===== src/rtl/terminal_uart_tx.sv =====
// Watches the processor's 8-bit output terminal, queues every new value in a small
// FIFO and streams each byte out as an 8N1 UART frame, LSB first.
module terminal_uart_tx #(
  parameter int CLKS_PER_BIT = 434,
  parameter int FIFO_DEPTH   = 4
) (
  input  logic                          clk,
  input  logic                          rst,
  input  logic [7:0]                    outTerminal,
  output logic                          txd,
  output logic                          busy,
  output logic [$clog2(FIFO_DEPTH):0]   fifoCount,
  output logic                          overflow
);

  localparam int AW = $clog2(FIFO_DEPTH);
  localparam int CW = $clog2(CLKS_PER_BIT);

  typedef enum logic [1:0] {IDLE, START, DATA, STOP} state_t;

  state_t          state_q, state_d;
  logic [CW-1:0]   cnt_q, cnt_d;
  logic [2:0]      idx_q, idx_d;
  logic [7:0]      shift_q, shift_d;
  logic            txd_q, txd_d;
  logic [7:0]      last_q, last_d;
  logic [AW-1:0]   wr_ptr_q, wr_ptr_d;
  logic [AW-1:0]   rd_ptr_q, rd_ptr_d;
  logic [AW:0]     count_q, count_d;
  logic            overflow_q, overflow_d;
  logic [7:0]      mem_q [FIFO_DEPTH];

  logic            change;
  logic            bit_end;
  logic            fifo_nempty;
  logic            fifo_full;
  logic            pop;
  logic            push;
  logic            drop;

  // Serializer: pops the head byte from IDLE, or straight from the last STOP cycle
  always_comb begin
    state_d     = state_q;
    cnt_d       = cnt_q;
    idx_d       = idx_q;
    shift_d     = shift_q;
    pop         = 1'b0;
    bit_end     = (cnt_q == CW'(CLKS_PER_BIT - 1));
    fifo_nempty = (count_q != '0);
    fifo_full   = (count_q == (AW+1)'(FIFO_DEPTH));
    case (state_q)
      IDLE: begin
        if (fifo_nempty) begin
          pop     = 1'b1;
          shift_d = mem_q[rd_ptr_q];
          state_d = START;
          cnt_d   = '0;
        end
      end
      START: begin
        if (bit_end) begin
          state_d = DATA;
          cnt_d   = '0;
          idx_d   = '0;
        end else begin
          cnt_d = cnt_q + CW'(1);
        end
      end
      DATA: begin
        if (bit_end) begin
          cnt_d = '0;
          if (idx_q == 3'd7) begin
            state_d = STOP;
          end else begin
            idx_d   = idx_q + 3'd1;
            shift_d = {1'b0, shift_q[7:1]};
          end
        end else begin
          cnt_d = cnt_q + CW'(1);
        end
      end
      STOP: begin
        if (bit_end) begin
          cnt_d = '0;
          if (fifo_nempty) begin
            pop     = 1'b1;
            shift_d = mem_q[rd_ptr_q];
            state_d = START;
          end else begin
            state_d = IDLE;
          end
        end else begin
          cnt_d = cnt_q + CW'(1);
        end
      end
      default: state_d = IDLE;
    endcase

    // Line level is a function of the next state so txd comes straight off a flop
    case (state_d)
      START:   txd_d = 1'b0;
      DATA:    txd_d = shift_d[0];
      default: txd_d = 1'b1;
    endcase
  end

  // Change detector and FIFO bookkeeping; a pop on the same edge frees a full slot
  always_comb begin
    change     = (outTerminal != last_q);
    push       = change && (!fifo_full || pop);
    drop       = change && fifo_full && !pop;
    last_d     = change ? outTerminal : last_q;
    wr_ptr_d   = push ? wr_ptr_q + AW'(1) : wr_ptr_q;
    rd_ptr_d   = pop  ? rd_ptr_q + AW'(1) : rd_ptr_q;
    overflow_d = overflow_q | drop;
    case ({push, pop})
      2'b10:   count_d = count_q + (AW+1)'(1);
      2'b01:   count_d = count_q - (AW+1)'(1);
      default: count_d = count_q;
    endcase
  end

  always_ff @(posedge clk) begin
    if (rst) begin
      state_q    <= IDLE;
      cnt_q      <= '0;
      idx_q      <= '0;
      txd_q      <= 1'b1;
      last_q     <= 8'h00;
      wr_ptr_q   <= '0;
      rd_ptr_q   <= '0;
      count_q    <= '0;
      overflow_q <= 1'b0;
    end else begin
      state_q    <= state_d;
      cnt_q      <= cnt_d;
      idx_q      <= idx_d;
      txd_q      <= txd_d;
      last_q     <= last_d;
      wr_ptr_q   <= wr_ptr_d;
      rd_ptr_q   <= rd_ptr_d;
      count_q    <= count_d;
      overflow_q <= overflow_d;
    end
  end

  // Payload storage carries no reset; validity comes from the pointers and count
  always_ff @(posedge clk) begin
    shift_q <= shift_d;
    if (push && !rst) begin
      mem_q[wr_ptr_q] <= outTerminal;
    end
  end

  assign txd       = txd_q;
  assign busy      = (state_q != IDLE) || fifo_nempty;
  assign fifoCount = count_q;
  assign overflow  = overflow_q;

endmodule

===== config.mk =====
export PLATFORM = asap7
export DESIGN_NAME = terminal_uart_tx
export DESIGN_NICKNAME = d
export VERILOG_FILES = /design/src/rtl/terminal_uart_tx.sv
export SDC_FILE = /design/constraint.sdc
export NUM_CORES = 1
export LEC_CHECK = 0
export BUFFER_PORTS_ARGS = -buffer_cell BUFx2_ASAP7_75t_R
export CORE_AREA = 3 3 13.9 14.1
export CORNER = TC
export DETAILED_ROUTE_END_ITERATION = 6
export DIE_AREA = 0 0 16.9 17.1
export PLACE_DENSITY = 0.65
export SYNTH_ARGS = -nofsm -noshare
export SYNTH_HDL_FRONTEND = slang
export SYNTH_SLANG_ARGS = --single-unit

===== constraint.sdc =====
# times in ps, capacitances in fF
create_clock -name clk -period 350 [get_ports clk]
set_input_delay 87.5 -clock clk [delete_from_list [all_inputs] [get_ports clk]]
set_output_delay 87.5 -clock clk [all_outputs]
set_load 0.5 [all_outputs]

=== Word-level counts from Yosys, hierarchy flattened ===
Memory sizes are Yosys's and may differ from the RTL's. A register that Yosys moved wholly into a read port is not among the register bits.
Index checks and enable logic that the tools add are counted.

* Bits in registers: 39
* RAM bits: 32
* Bits of input ports: 10
* Output and inout bits: 6
* Word-level logic and storage cells: 81
* Memories: 1

{| class="wikitable"
|+ Memory list
! memory !! depth !! width !! rd ports !! clocked after Yosys merged registers in !! write ports !! line !! source
|-
| mem_q || 4 || 8 || 1 || 1 || 1 || 31 || <nowiki>logic [7:0] mem_q [FIFO_DEPTH];</nowiki>
|}

* Add/subtract/negate cells: 6
* Equal/unequal tests: 16
* Muxes and demuxes: 28
* Bitwise gates (word level): 1
* Reductions and logical operators: 18

{| class="wikitable"
|+ Operators by type and width
! operator !! count
|-
| $mux W8 || 4
|-
| $pmux W8 S3 || 1
|-
| $mux W9 || 2
|-
| $pmux W9 S2 || 1
|-
| $mux W2 || 7
|-
| $pmux W3 S2 || 2
|-
| $ne A2 B2 Y1 const B || 5
|-
| $add A9 B1 Y9 const B || 1
|-
| $eq A9 B9 Y1 const B || 1
|-
| $mux W3 || 3
|-
| $eq A2 B2 Y1 const B || 4
|-
| $ne A8 B8 Y1 || 1
|-
| $pmux W2 S4 || 1
|-
| $reduce_and A4 Y1 || 2
|-
| $add A3 B1 Y3 const B || 2
|-
| $eq A2 B1 Y1 const B || 3
|-
| $eq A3 B3 Y1 const B || 2
|-
| $reduce_bool A2 Y1 || 3
|-
| $reduce_bool A3 Y1 || 2
|-
| $mux W1 || 5
|-
| $add A2 B1 Y2 const B || 2
|-
| $logic_and A1 B1 Y1 || 4
|-
| $pmux W1 S2 || 2
|-
| $logic_not A1 Y1 || 3
|-
| 5 further kinds || 6
|}

=== Longest topological paths before layout ===
Gate-level depths: netlist (run 1).

* Word-level depth: 9
* Mapped depth: 10
* Mapped depth without buffers: 6

=== Worst setup path before layout (run 1) ===
No wires, ideal clock.

* Path type: reg-to-reg
* Start point: reg cnt_q[4]
* End point: mem mem_q[0][7]
* Setup time: 17.5 ps
* Arrival: 329.9 ps
* Data required time: 332.5 ps
* Slack: 2.6 ps
* Cell stages (with the launch flop): 10
* Buffers on the path: 3
* Period minus slack after synthesis: 347.4 ps
* Cells stage by stage: DFFHQNx1 -> OR2x2 -> OR5x2 -> OA21x2 -> BUFx6f -> OR5x1 -> BUFx6f -> BUFx12f -> NAND2x1 -> OA21x2

* Cells in the longest elaborated chain, start to end: 8

{| class="wikitable"
|+ RTL lines
! what !! line !! source
|-
| start, declared || 22 || <nowiki>logic [CW-1:0] cnt_q, cnt_d;</nowiki>
|-
| start signal, assigned || 136 || <nowiki>cnt_q <= cnt_d;</nowiki>
|-
| $eq A9 B9 Y1 || 48 || <nowiki>bit_end = (cnt_q == CW'(CLKS_PER_BIT - 1));</nowiki>
|-
| $mux W1 || 83 || <nowiki>if (bit_end) begin</nowiki>
|-
| $pmux W1 S2 || 51 || <nowiki>case (state_q)</nowiki>
|-
| $logic_or A1 B1 Y1 || 110 || <nowiki>push = change && (!fifo_full || pop);</nowiki>
|-
| $logic_and A1 B1 Y1 || 110 ||
|-
| $logic_and A1 B1 Y1 || 150 || <nowiki>if (push && !rst) begin</nowiki>
|-
| $mux W1 || 150 ||
|-
| $mux W1 (not written as such) || 151 || <nowiki>mem_q[wr_ptr_q] <= outTerminal;</nowiki>
|-
| end, declared || 31 ||
|}

No other way between the ends.

=== Worst setup path in the final report (run 1) ===
* Start point: reg state_q[1]
* End point: out busy

* Cells in the longest elaborated chain, start to end: 2

{| class="wikitable"
|+ RTL lines
! what !! line !! source
|-
| start, declared || 21 || <nowiki>state_t state_q, state_d;</nowiki>
|-
| start signal, assigned || 135 || <nowiki>state_q <= state_d;</nowiki>
|-
| $reduce_bool A2 Y1 || 156 || <nowiki>assign busy = (state_q != IDLE) || fifo_nempty;</nowiki>
|-
| $logic_or A1 B1 Y1 || 156 ||
|-
| end, declared || 11 || <nowiki>output logic busy,</nowiki>
|}

No other way between the ends.

==> results of run 1 <==
==> timing repair <==
action                     in CTS  in global routing
setup endpoints to repair       1                  1
resized for setup               0                  4
gates cloned                    0                  0
setup buffers                   1                  0
==> synth_stat cells <==
cell type | number | share of area (%)
OA31x2 | 1 | 0.42
OR3x1 | 16 | 2.7
NOR3x1 | 1 | 0.31
OAI21x1 | 4 | 0.89
OA21x2 | 46 | 9.0
OA211x2 | 20 | 4.5
AND4x1 | 3 | 0.58
BUFx8 | 1 | 0.33
AO21x1 | 9 | 1.5
AOI21x1 | 5 | 1.1
INVx1 | 43 | 3.6
BUFx2 | 8 | 1.1
AO221x1 | 7 | 1.9
OR4x2 | 2 | 0.45
XNOR2x2 | 12 | 3.7
OR5x1 | 7 | 1.6
AND2x2 | 24 | 4.0
NAND3x1 | 1 | 0.31
OR2x2 | 3 | 0.50
DFFHQNx1 | 73 | 41
AO22x1 | 1 | 0.25
OR4x1 | 4 | 0.78
OR5x2 | 1 | 0.25
XOR2x2 | 2 | 0.61
BUFx12f | 4 | 2.0
BUFx3 | 1 | 0.17
AOI211x1 | 2 | 0.67
NOR2x1 | 8 | 1.3
OR2x4 | 1 | 0.22
AO32x1 | 1 | 0.22
BUFx6f | 5 | 1.4
AOI221x1 | 1 | 0.39
AND5x1 | 1 | 0.22
NAND2x1 | 60 | 10
AND3x1 | 15 | 2.5
==> layer usage <==
layer  global-route usage (%)  wire length [um]
M3                       7.07               410
M2                       8.56               380
M4                       1.65                72
M7                          0                 0
M5                       1.05                19
M6                          0                 0
==> kinds of logic after synthesis <==
logic type / share of synthesized area, %
AO/OA/AOI/OAI: 20.8
XOR/XNOR: 4.28
buffers and inverters: 8.60
flip-flops: 40.6
AND/OR/NAND/NOR: 25.7
==> path summary, 6_finish.rpt <==
path | slack [ps] | startpoint | cells past startpoint | to
worst max-delay path | 14 | state_q[1] | 5 | busy
worst min-delay path | 52 | outTerminal[4] | 2 | last_q[4]
worst max register to register | 16 | cnt_q[5] | 7 | mem_q[2][3]
worst min register to register | 65 | idx_q[2] | 1 | idx_q[2]
==> through the flow <==
step,cells,instance area (um^2),hold WS [ps],setup WS [ps]
after floorplan,393,52.4,59.7,2.64
after global placement,489,55.2,62.3,15.5
after detailed placement,489,55.2,64.7,13.2
after CTS,506,57.5,51.6,2.32
after global routing,506,57.8,48.5,1.94
final,506,57.8,51.9,14.2
==> power by group through the flow <==
stage                     logic (mW)  registers [mW]  clock network [mW]
after global placement         0.285           0.400                   0
final                          0.293           0.388               0.209
after detailed placement       0.287           0.401                   0
after CTS                      0.292           0.388               0.210
after floorplan                0.258           0.395                   0
after global routing           0.311           0.392               0.219
==> cell type report <==
class	instances	area (um^2)
fill	576	59.5
multi-input combinational	258	26.8
sequential	73	21.3
timing repair buffer	36	3.19
tap	80	2.33
clock buffer	15	2.16
inverter	43	1.88
clock inverter	1	0.102
==> registers in the layout, indices dropped and copies added, names as in the netlist, named ones only <==
| signal | count |
|---|---|
| rd_ptr_q | 2 |
| mem_q | 32 |
| wr_ptr_q | 2 |
| state_q | 2 |
| fifoCount | 3 |
| last_q | 8 |
| cnt_q | 9 |
| txd | 1 |
| shift_q | 8 |
| idx_q | 3 |
| overflow | 1 |
==> worst max-delay path: cells and delay by family, from the launching register on <==
family        cells  cell delay [ps]
flops             1               59
buf+inv           3               69
simple gates      2               56
==> impl_metrics.py, run 1 <==
metrics = {
    "outcome": {
        "outcome": "complete, no violations",
    },
    "global_route": {
        "grt_max_degree": 29,
        "first_global_vias": 3125,
        "globalRouteOverflowTotal": 0,
        "grt_pass1_wl_mm": 1.45,
        "grtUsageTotal_pct": 3.76,
    },
    "drt": {
        "drtAntennaViolNets": 0,
        "drc": 0,
        "num_vias": 3365,
        "routedWlPerCell_um": 1.75,
        "drt_iter0_drc": 67,
        "dr.pass1.iters": 4,
        "drt-vias-per-instance": 6.65,
        "wl_um": 883,
    },
    "sta": {
        "setup_viol": 0,
        "final_max_slew_viol_count": 0,
        "max_slew_margin_pct": 67.8,
        "setup_tns_ps": 0,
        "grt_setup_unrepaired": "no",
        "finalHoldViolCount": 0,
        "period_share_pct": 96.0,
        "min_period_ps": 336,
        "tightest_slew_ps": 103,
        "max_freq_mhz": 2980,
        "skew_ps": 3.67,
    },
    "clock_tree": {
        "cts_tree": "done",
        "cts.sinks": 73,
        "cts_max_level": 3,
        "postCtsHoldBufs": 0,
        "root_buffer": "BUFx4",
        "path_clk_slew_ps": 24,
        "ctsLongestPathBuffers": 2,
        "cts-buffers-inserted": 9,
        "clkLatencyLatePin_ps": 63,
    },
    "setup_path": {
        "cp-end-kind": "output port",
        "critPathRequiredTime_ps": 263,
        "crit_chain": "BUFx4f, AND2x4, AND2x2, INVx1, BUFx2",
        "start_kind": "flop",
        "cpMaxStageDelayCell": "DFFHQNx1",
        "critPathMaxFanout": 11,
        "worstSetupPathType": "reg -> out",
        "arrival_ps": 248,
        "crit_path_max_incr_delay_ps": 59,
    },
    "synth": {
        "avgSynthCellArea_um2": 0.133,
        "ys_warn_count": 1,
        "syn_nets": 403,
        "netlist_area_um2": 52.4,
        "synth.distinct_cells": 35,
        "syn_inst": 393,
        "ys_seq_area_share_pct": 40.6,
        "ys_ff_latch": 73,
    },
    "floorplan": {
        "start_util_pct": 44.7,
        "io_pins": 16,
        "core-area_um2": 117,
        "die-width_um": 16.9,
        "die-area_um2": 289,
        "die_y_um": 17.1,
        "num_rows": 40,
    },
    "layout": {
        "mostFrequentLayoutCells": "73 x DFFHQNx1, 60 x NAND2x1, 46 x OA21x2",
        "layout-drive-gt1-share_pct": 38.7,
        "diodes": 0,
        "nNetsFinal": 431,
        "final_core_util_pct": 49.3,
        "area_growth_syn_to_layout_pct": 10.2,
        "final_common_cell": "DFFHQNx1",
    },
    "power_and_ir_drop": {
        "clkPwrFrac_pct": 23.5,
        "combPwrFrac_pct": 32.9,
        "ir_drop_v": 0.00431,
        "p_leak_nw": 49.3,
        "switchingPower_uw": 262,
        "power.internal_uw": 629,
        "cellPowerDensity_nw_per_um2": 15400,
        "swShare_pct": 29.4,
        "seqPwrFrac_pct": 43.6,
        "p_total_uw": 891,
    },
    "placement": {
        "dp_hpwl_um": 648,
        "io_buffers": 15,
        "gp_congestion": 0.553,
    },
    "hold_path": {
        "hp-class": "in -> reg",
    },
    "flow_run": {
        "cap_violations": 0,
    },
}
(Power assumes the default switching activity.)
==> inputs of run 2 (changes only) <==
--- a/config.mk
+++ b/config.mk
@@ -10,7 +10,7 @@
 export CORNER = TC
 export DETAILED_ROUTE_END_ITERATION = 6
 export DIE_AREA = 0 0 16.9 17.1
-export PLACE_DENSITY = 0.65
+export SKIP_CTS_REPAIR_TIMING = 1
 export SYNTH_ARGS = -nofsm -noshare
 export SYNTH_HDL_FRONTEND = slang
 export SYNTH_SLANG_ARGS = --single-unit
==> constraint.sdc (replaced) <==
# times in ps, capacitances in fF
create_clock -name clk -period 310 [get_ports clk]
set_input_delay 77.5 -clock clk [delete_from_list [all_inputs] [get_ports clk]]
set_output_delay 77.5 -clock clk [all_outputs]
set_load 0.5 [all_outputs]
==> impl_metrics.py, run 2 (synthesis gave the netlist of run 1 again) <==
metrics = {
    "outcome": {
        "outcome": "complete, no violations",
    },
    "sta": {
        "finalHoldViolCount": 0,
        "max_slew_margin_pct": 73.0,
        "min_period_ps": 306,
        "tightest_slew_ps": 86.5,
        "final_max_slew_viol_count": 0,
        "grt_setup_unrepaired": "yes",
        "period_share_pct": 98.8,
        "max_freq_mhz": 3260,
        "setup_tns_ps": 0,
        "setup_viol": 0,
        "skew_ps": 4.42,
    },
    "hold_path": {
        "min-delay-start": "outTerminal[4]",
        "whs_endpoint": "last_q[4]",
        "min_path_cells": 3,
        "hp-class": "in -> reg",
    },
    "layout": {
        "diodes": 0,
        "final_core_util_pct": 50.5,
        "largest_register_ffs": 32,
        "mostFrequentLayoutCells": "73 x DFFHQNx1, 59 x NAND2x1, 46 x OA21x2",
        "nNetsFinal": 455,
        "fill_cells": 620,
        "final_common_cell": "DFFHQNx1",
        "area_growth_syn_to_layout_pct": 13.0,
        "layout-drive-gt1-share_pct": 42.2,
        "top_register": "mem_q",
        "top_regs": "mem_q (32), cnt_q (9)",
    },
    "floorplan": {
        "die_y_um": 17.1,
        "num_rows": 40,
        "io_pins": 16,
        "start_util_pct": 44.7,
        "die-area_um2": 289,
        "die-width_um": 16.9,
        "core-area_um2": 117,
    },
    "global_route": {
        "globalRouteOverflowTotal": 0,
        "first_global_vias": 3103,
        "grt_pass1_wl_mm": 1.48,
        "grtUsageTotal_pct": 3.91,
        "grt_max_degree": 29,
    },
    "setup_path": {
        "arrival_ps": 359,
        "cp-end-kind": "flop",
        "crit_path_frequent_cell": "OA21x2",
        "r2r-start": "cnt_q[5]",
        "reg2reg_to": "mem_q[2][5]",
        "start_kind": "flop",
        "critPathRequiredTime_ps": 362,
        "crit_path_max_incr_delay_ps": 56,
        "crit_chain": "OR2x2, OR5x2, OA21x2, OR5x1, BUFx6f, NAND2x1, OA21x2",
        "reg2reg_depth": 7,
        "reg2reg_slack_ps": 4,
        "cpMaxStageDelayCell": "DFFHQNx1",
        "worstSetupPathType": "reg -> reg",
        "critPathMaxFanout": 8,
    },
    "power_and_ir_drop": {
        "power.internal_uw": 664,
        "switchingPower_uw": 303,
        "combPwrFrac_pct": 36.3,
        "p_leak_nw": 52.5,
        "ir_drop_v": 0.00464,
        "clkPwrFrac_pct": 18.6,
        "cellPowerDensity_nw_per_um2": 16300,
        "seqPwrFrac_pct": 45.1,
        "swShare_pct": 31.4,
    },
    "drt": {
        "wl_m2_um": 410,
        "drt_iter0_drc": 77,
        "drc": 0,
        "dr.pass1.iters": 3,
        "wl_m4_um": 78,
        "drtAntennaViolNets": 0,
        "routedWlPerCell_um": 1.82,
        "num_vias": 3488,
        "wl_m3_um": 452,
        "drt-vias-per-instance": 6.58,
        "wl_um": 963,
    },
    "placement": {
        "gp_congestion": 0.546,
        "io_buffers": 15,
        "dp_hpwl_um": 655,
    },
    "clock_tree": {
        "root_buffer": "BUFx4",
        "cts.sinks": 73,
        "path_clk_slew_ps": 25,
        "ctsLongestPathBuffers": 2,
        "clkLatencyLatePin_ps": 64,
        "cts-buffers-inserted": 9,
        "cts_max_level": 3,
        "cts_tree": "done",
    },
    "flow_run": {
        "cap_violations": 0,
    },
}
==> run 2: worst max-delay path by stage <==
| stage | startpoint | end | slack (ps) |
|---|---|---|---|
| 2_1_floorplan | cnt_q[4] | mem_q[0][7] | -29 |
| 3_3_place_gp | outTerminal[3] | fifoCount[2] | -11 |
| 3_5_place_dp | outTerminal[3] | fifoCount[2] | -11 |
| 4_1_cts | state_q[1] | busy | -17 |
| 5_1_grt | cnt_q[5] | mem_q[0][7] | -4 |
| 6_report | cnt_q[5] | mem_q[2][5] | 4 |
==> run 2: cell type report <==
| type | instances | area (um^2) | area share, % |
|---|---|---|---|
| clock buffers | 12 | 1.27 | 2.14 |
| multi-input cells | 258 | 26.8 | 45.2 |
| repair buffers | 60 | 5.35 | 9.03 |
| well taps | 80 | 2.33 | 3.94 |
| flip-flops and latches | 73 | 21.3 | 35.9 |
| clock inverters | 4 | 0.321 | 0.541 |
| inverters | 43 | 1.90 | 3.20 |
==> run 2: worst max-delay path: cells and delay by family (launching register included) <==
| family | cells | cell delay [ps] |
|---|---|---|
| AND/OR/NAND/NOR | 4 | 149 |
| AO/OA/AOI/OAI | 2 | 57 |
| flip-flops | 1 | 56 |
| buffers and inverters | 1 | 29 |
==> run 2: per-layer routing <==
| metal | track usage (%) | up-vias | part of all wire (%) |
|---|---|---|---|
| M6 | 0 | 0 | 0 |
| M7 | 0 | - | 0 |
| M2 | 9.25 | 1901 | 43 |
| M1 | - | 1441 | - |
| M5 | 1.41 | 0 | 2.2 |
| M4 | 1.62 | 21 | 8.1 |
| M3 | 6.89 | 125 | 47 |
==> run 2: power by group through the flow <==
stage | logic [mW] | clock network, mW | registers (mW)
6_report | 0.351 | 0.180 | 0.436
5_1_grt | 0.371 | 0.192 | 0.440
4_1_cts | 0.341 | 0.184 | 0.436
3_5_place_dp | 0.340 | 0 | 0.448
3_3_place_gp | 0.338 | 0 | 0.448
2_1_floorplan | 0.291 | 0 | 0.446
==> run 2: metrics by stage <==
step,worst slack [ps],instance area [um^2],power (mW),std cells,hold slack [ps]
after detailed placement,-10.7,56.7,0.788,506,63.0
after floorplan,-28.6,52.4,0.738,393,59.7
after global routing,-4.13,59.3,1.00,530,51.0
after CTS,-16.8,58.3,0.961,522,51.9
after global placement,-10.5,56.7,0.786,506,62.0
final,3.60,59.3,0.967,530,54.3
==> inputs of run 3 (changes only) <==
--- a/config.mk
+++ b/config.mk
@@ -6,10 +6,11 @@
 export NUM_CORES = 1
 export LEC_CHECK = 0
 export BUFFER_PORTS_ARGS = -buffer_cell BUFx2_ASAP7_75t_R
-export CORE_AREA = 3 3 13.9 14.1
+export CORE_AREA = 3 3 15.4 15.6
 export CORNER = TC
 export DETAILED_ROUTE_END_ITERATION = 6
-export DIE_AREA = 0 0 16.9 17.1
+export DIE_AREA = 0 0 18.4 18.6
+export RECOVER_POWER = 25
 export SKIP_CTS_REPAIR_TIMING = 1
 export SYNTH_ARGS = -nofsm -noshare
 export SYNTH_HDL_FRONTEND = slang
==> impl_metrics.py, run 3 (synthesis gave the netlist of run 1 again) <==
metrics = {
    "power_and_ir_drop": {
        "p_leak_nw": 55.2,
        "seqPwrFrac_pct": 42.9,
        "combPwrFrac_pct": 35.1,
        "switchingPower_uw": 302,
        "ir_drop_v": 0.00323,
        "p_total_mw": 1.02,
        "clkPwrFrac_pct": 22.0,
        "power.internal_uw": 716,
        "swShare_pct": 29.7,
        "cellPowerDensity_nw_per_um2": 16700,
    },
    "layout": {
        "largest_register_ffs": 32,
        "finalNonFillerCells": 548,
        "area_growth_syn_to_layout_pct": 16.1,
        "nNetsFinal": 464,
        "layout-drive-gt1-share_pct": 43.2,
        "diodes": 0,
        "final_core_util_pct": 40.5,
        "top_regs": "mem_q (32), cnt_q (9)",
        "mostFrequentLayoutCells": "73 x DFFHQNx1, 60 x NAND2x1, 47 x BUFx3",
        "multi_input_area_um2": 26.8,
        "fill_cells": 767,
        "regArea_um2": 21.3,
        "design_area_um2": 60.9,
        "top_register": "mem_q",
        "final_common_cell": "DFFHQNx1",
    },
    "clock_tree": {
        "clkLatencyLatePin_ps": 64,
        "cts.sinks": 73,
        "cts-buffers-inserted": 9,
        "ctsLongestPathBuffers": 2,
        "path_clk_slew_ps": 24,
        "cts_tree": "done",
        "root_buffer": "BUFx4",
        "cts_max_level": 3,
    },
    "sta": {
        "grt_setup_unrepaired": "yes",
        "setup_viol": 0,
        "skew_ps": 4.28,
        "tightest_slew_ps": 103,
        "max_slew_margin_pct": 68.0,
        "final_max_slew_viol_count": 0,
        "fin_ws_ps": 10.3,
        "min_period_ps": 300,
        "period_share_pct": 96.7,
        "max_freq_mhz": 3340,
        "finalHoldViolCount": 0,
    },
    "drt": {
        "wl_m3_um": 447,
        "wl_um": 950,
        "num_vias": 3473,
        "wl_m2_um": 412,
        "drc": 0,
        "drt_iter0_drc": 79,
        "drt-vias-per-instance": 6.34,
        "routedWlPerCell_um": 1.73,
        "dr.pass1.iters": 4,
        "drtAntennaViolNets": 0,
        "wl_m4_um": 55,
    },
    "setup_path": {
        "arrival_ps": 222,
        "start_kind": "flop",
        "cp-end-kind": "output port",
        "critPathRequiredTime_ps": 233,
        "critPathMaxFanout": 6,
        "worstSetupPathType": "reg -> out",
    },
    "placement": {
        "dp_cells": 521,
        "placed_area_um2": 57.5,
        "gp_congestion": 0.544,
        "dp_hpwl_um": 702,
        "io_buffers": 15,
        "post-place-ws_ps": -17.5,
    },
    "floorplan": {
        "core-area_um2": 150,
        "die_y_um": 18.6,
        "io_pins": 16,
        "start_util_pct": 34.9,
        "num_rows": 45,
        "die-area_um2": 342,
        "die-width_um": 18.4,
    },
    "hold_path": {
        "hp-class": "in -> reg",
    },
    "global_route": {
        "grtUsageTotal_pct": 3.49,
        "grt_pass1_wl_mm": 1.55,
        "first_global_vias": 3312,
        "grt_max_degree": 29,
        "globalRouteOverflowTotal": 0,
    },
    "flow_run": {
        "cap_violations": 0,
    },
    "outcome": {
        "outcome": "complete, no violations",
    },
}
## run 3: area by class of cell
type | instances | share of cell area, %
Multi-Input combinational cell | 258 | 44.0
Sequential cell | 73 | 35.0
Timing Repair Buffer | 69 | 10.1
Tap cell | 90 | 4.31
Inverter | 43 | 3.14
Clock buffer | 12 | 3.07
Clock inverter | 3 | 0.359
## run 3: power by group through the flow
stage / sequential (mW) / combinational [mW] / clock, mW
after floorplan: 0.446 / 0.291 / 0
after global placement: 0.449 / 0.339 / 0
after detailed placement: 0.449 / 0.342 / 0
after CTS: 0.437 / 0.343 / 0.228
after global routing: 0.442 / 0.377 / 0.237
final: 0.436 / 0.357 / 0.224
## run 3: per-layer routing
| layer | vias to the layer above | part of all wire, % | GRT usage, % |
|---|---|---|---|
| M7 | - | 0 | 0 |
| M6 | 0 | 0 | 0 |
| M5 | 0 | 3.7 | 1.78 |
| M4 | 28 | 5.8 | 1.07 |
| M3 | 96 | 47 | 6.68 |
| M2 | 1891 | 43 | 7.49 |
| M1 | 1458 | - | - |
## run 3: through the flow
step | hold WS (ps) | setup TNS [ps]
2_1_floorplan | 59.7 | -472
3_3_place_gp | 62.0 | -97.2
3_5_place_dp | 63.0 | -245
4_1_cts | 39.2 | -20.3
5_1_grt | 37.4 | -2.84
6_report | 41.7 | 0
## run 3: path summary, 6_finish.rpt
| check | cells after the start | endpoint | start | slack (ps) |
|---|---|---|---|---|
| max | 5 | busy | fifoCount[0] | 10 |
| min | 2 | last_q[7] | outTerminal[7] | 42 |
| max reg2reg | 7 | mem_q[1][3] | cnt_q[4] | 11 |
| min reg2reg | 1 | idx_q[2] | idx_q[2] | 63 |
## run 3: worst max-delay path, stage by stage (launching register included)
cell	delay, ps
DFFHQNx1	56
BUFx3	23
AND3x4	28
AND2x4	24
INVx3	10
BUFx3	17
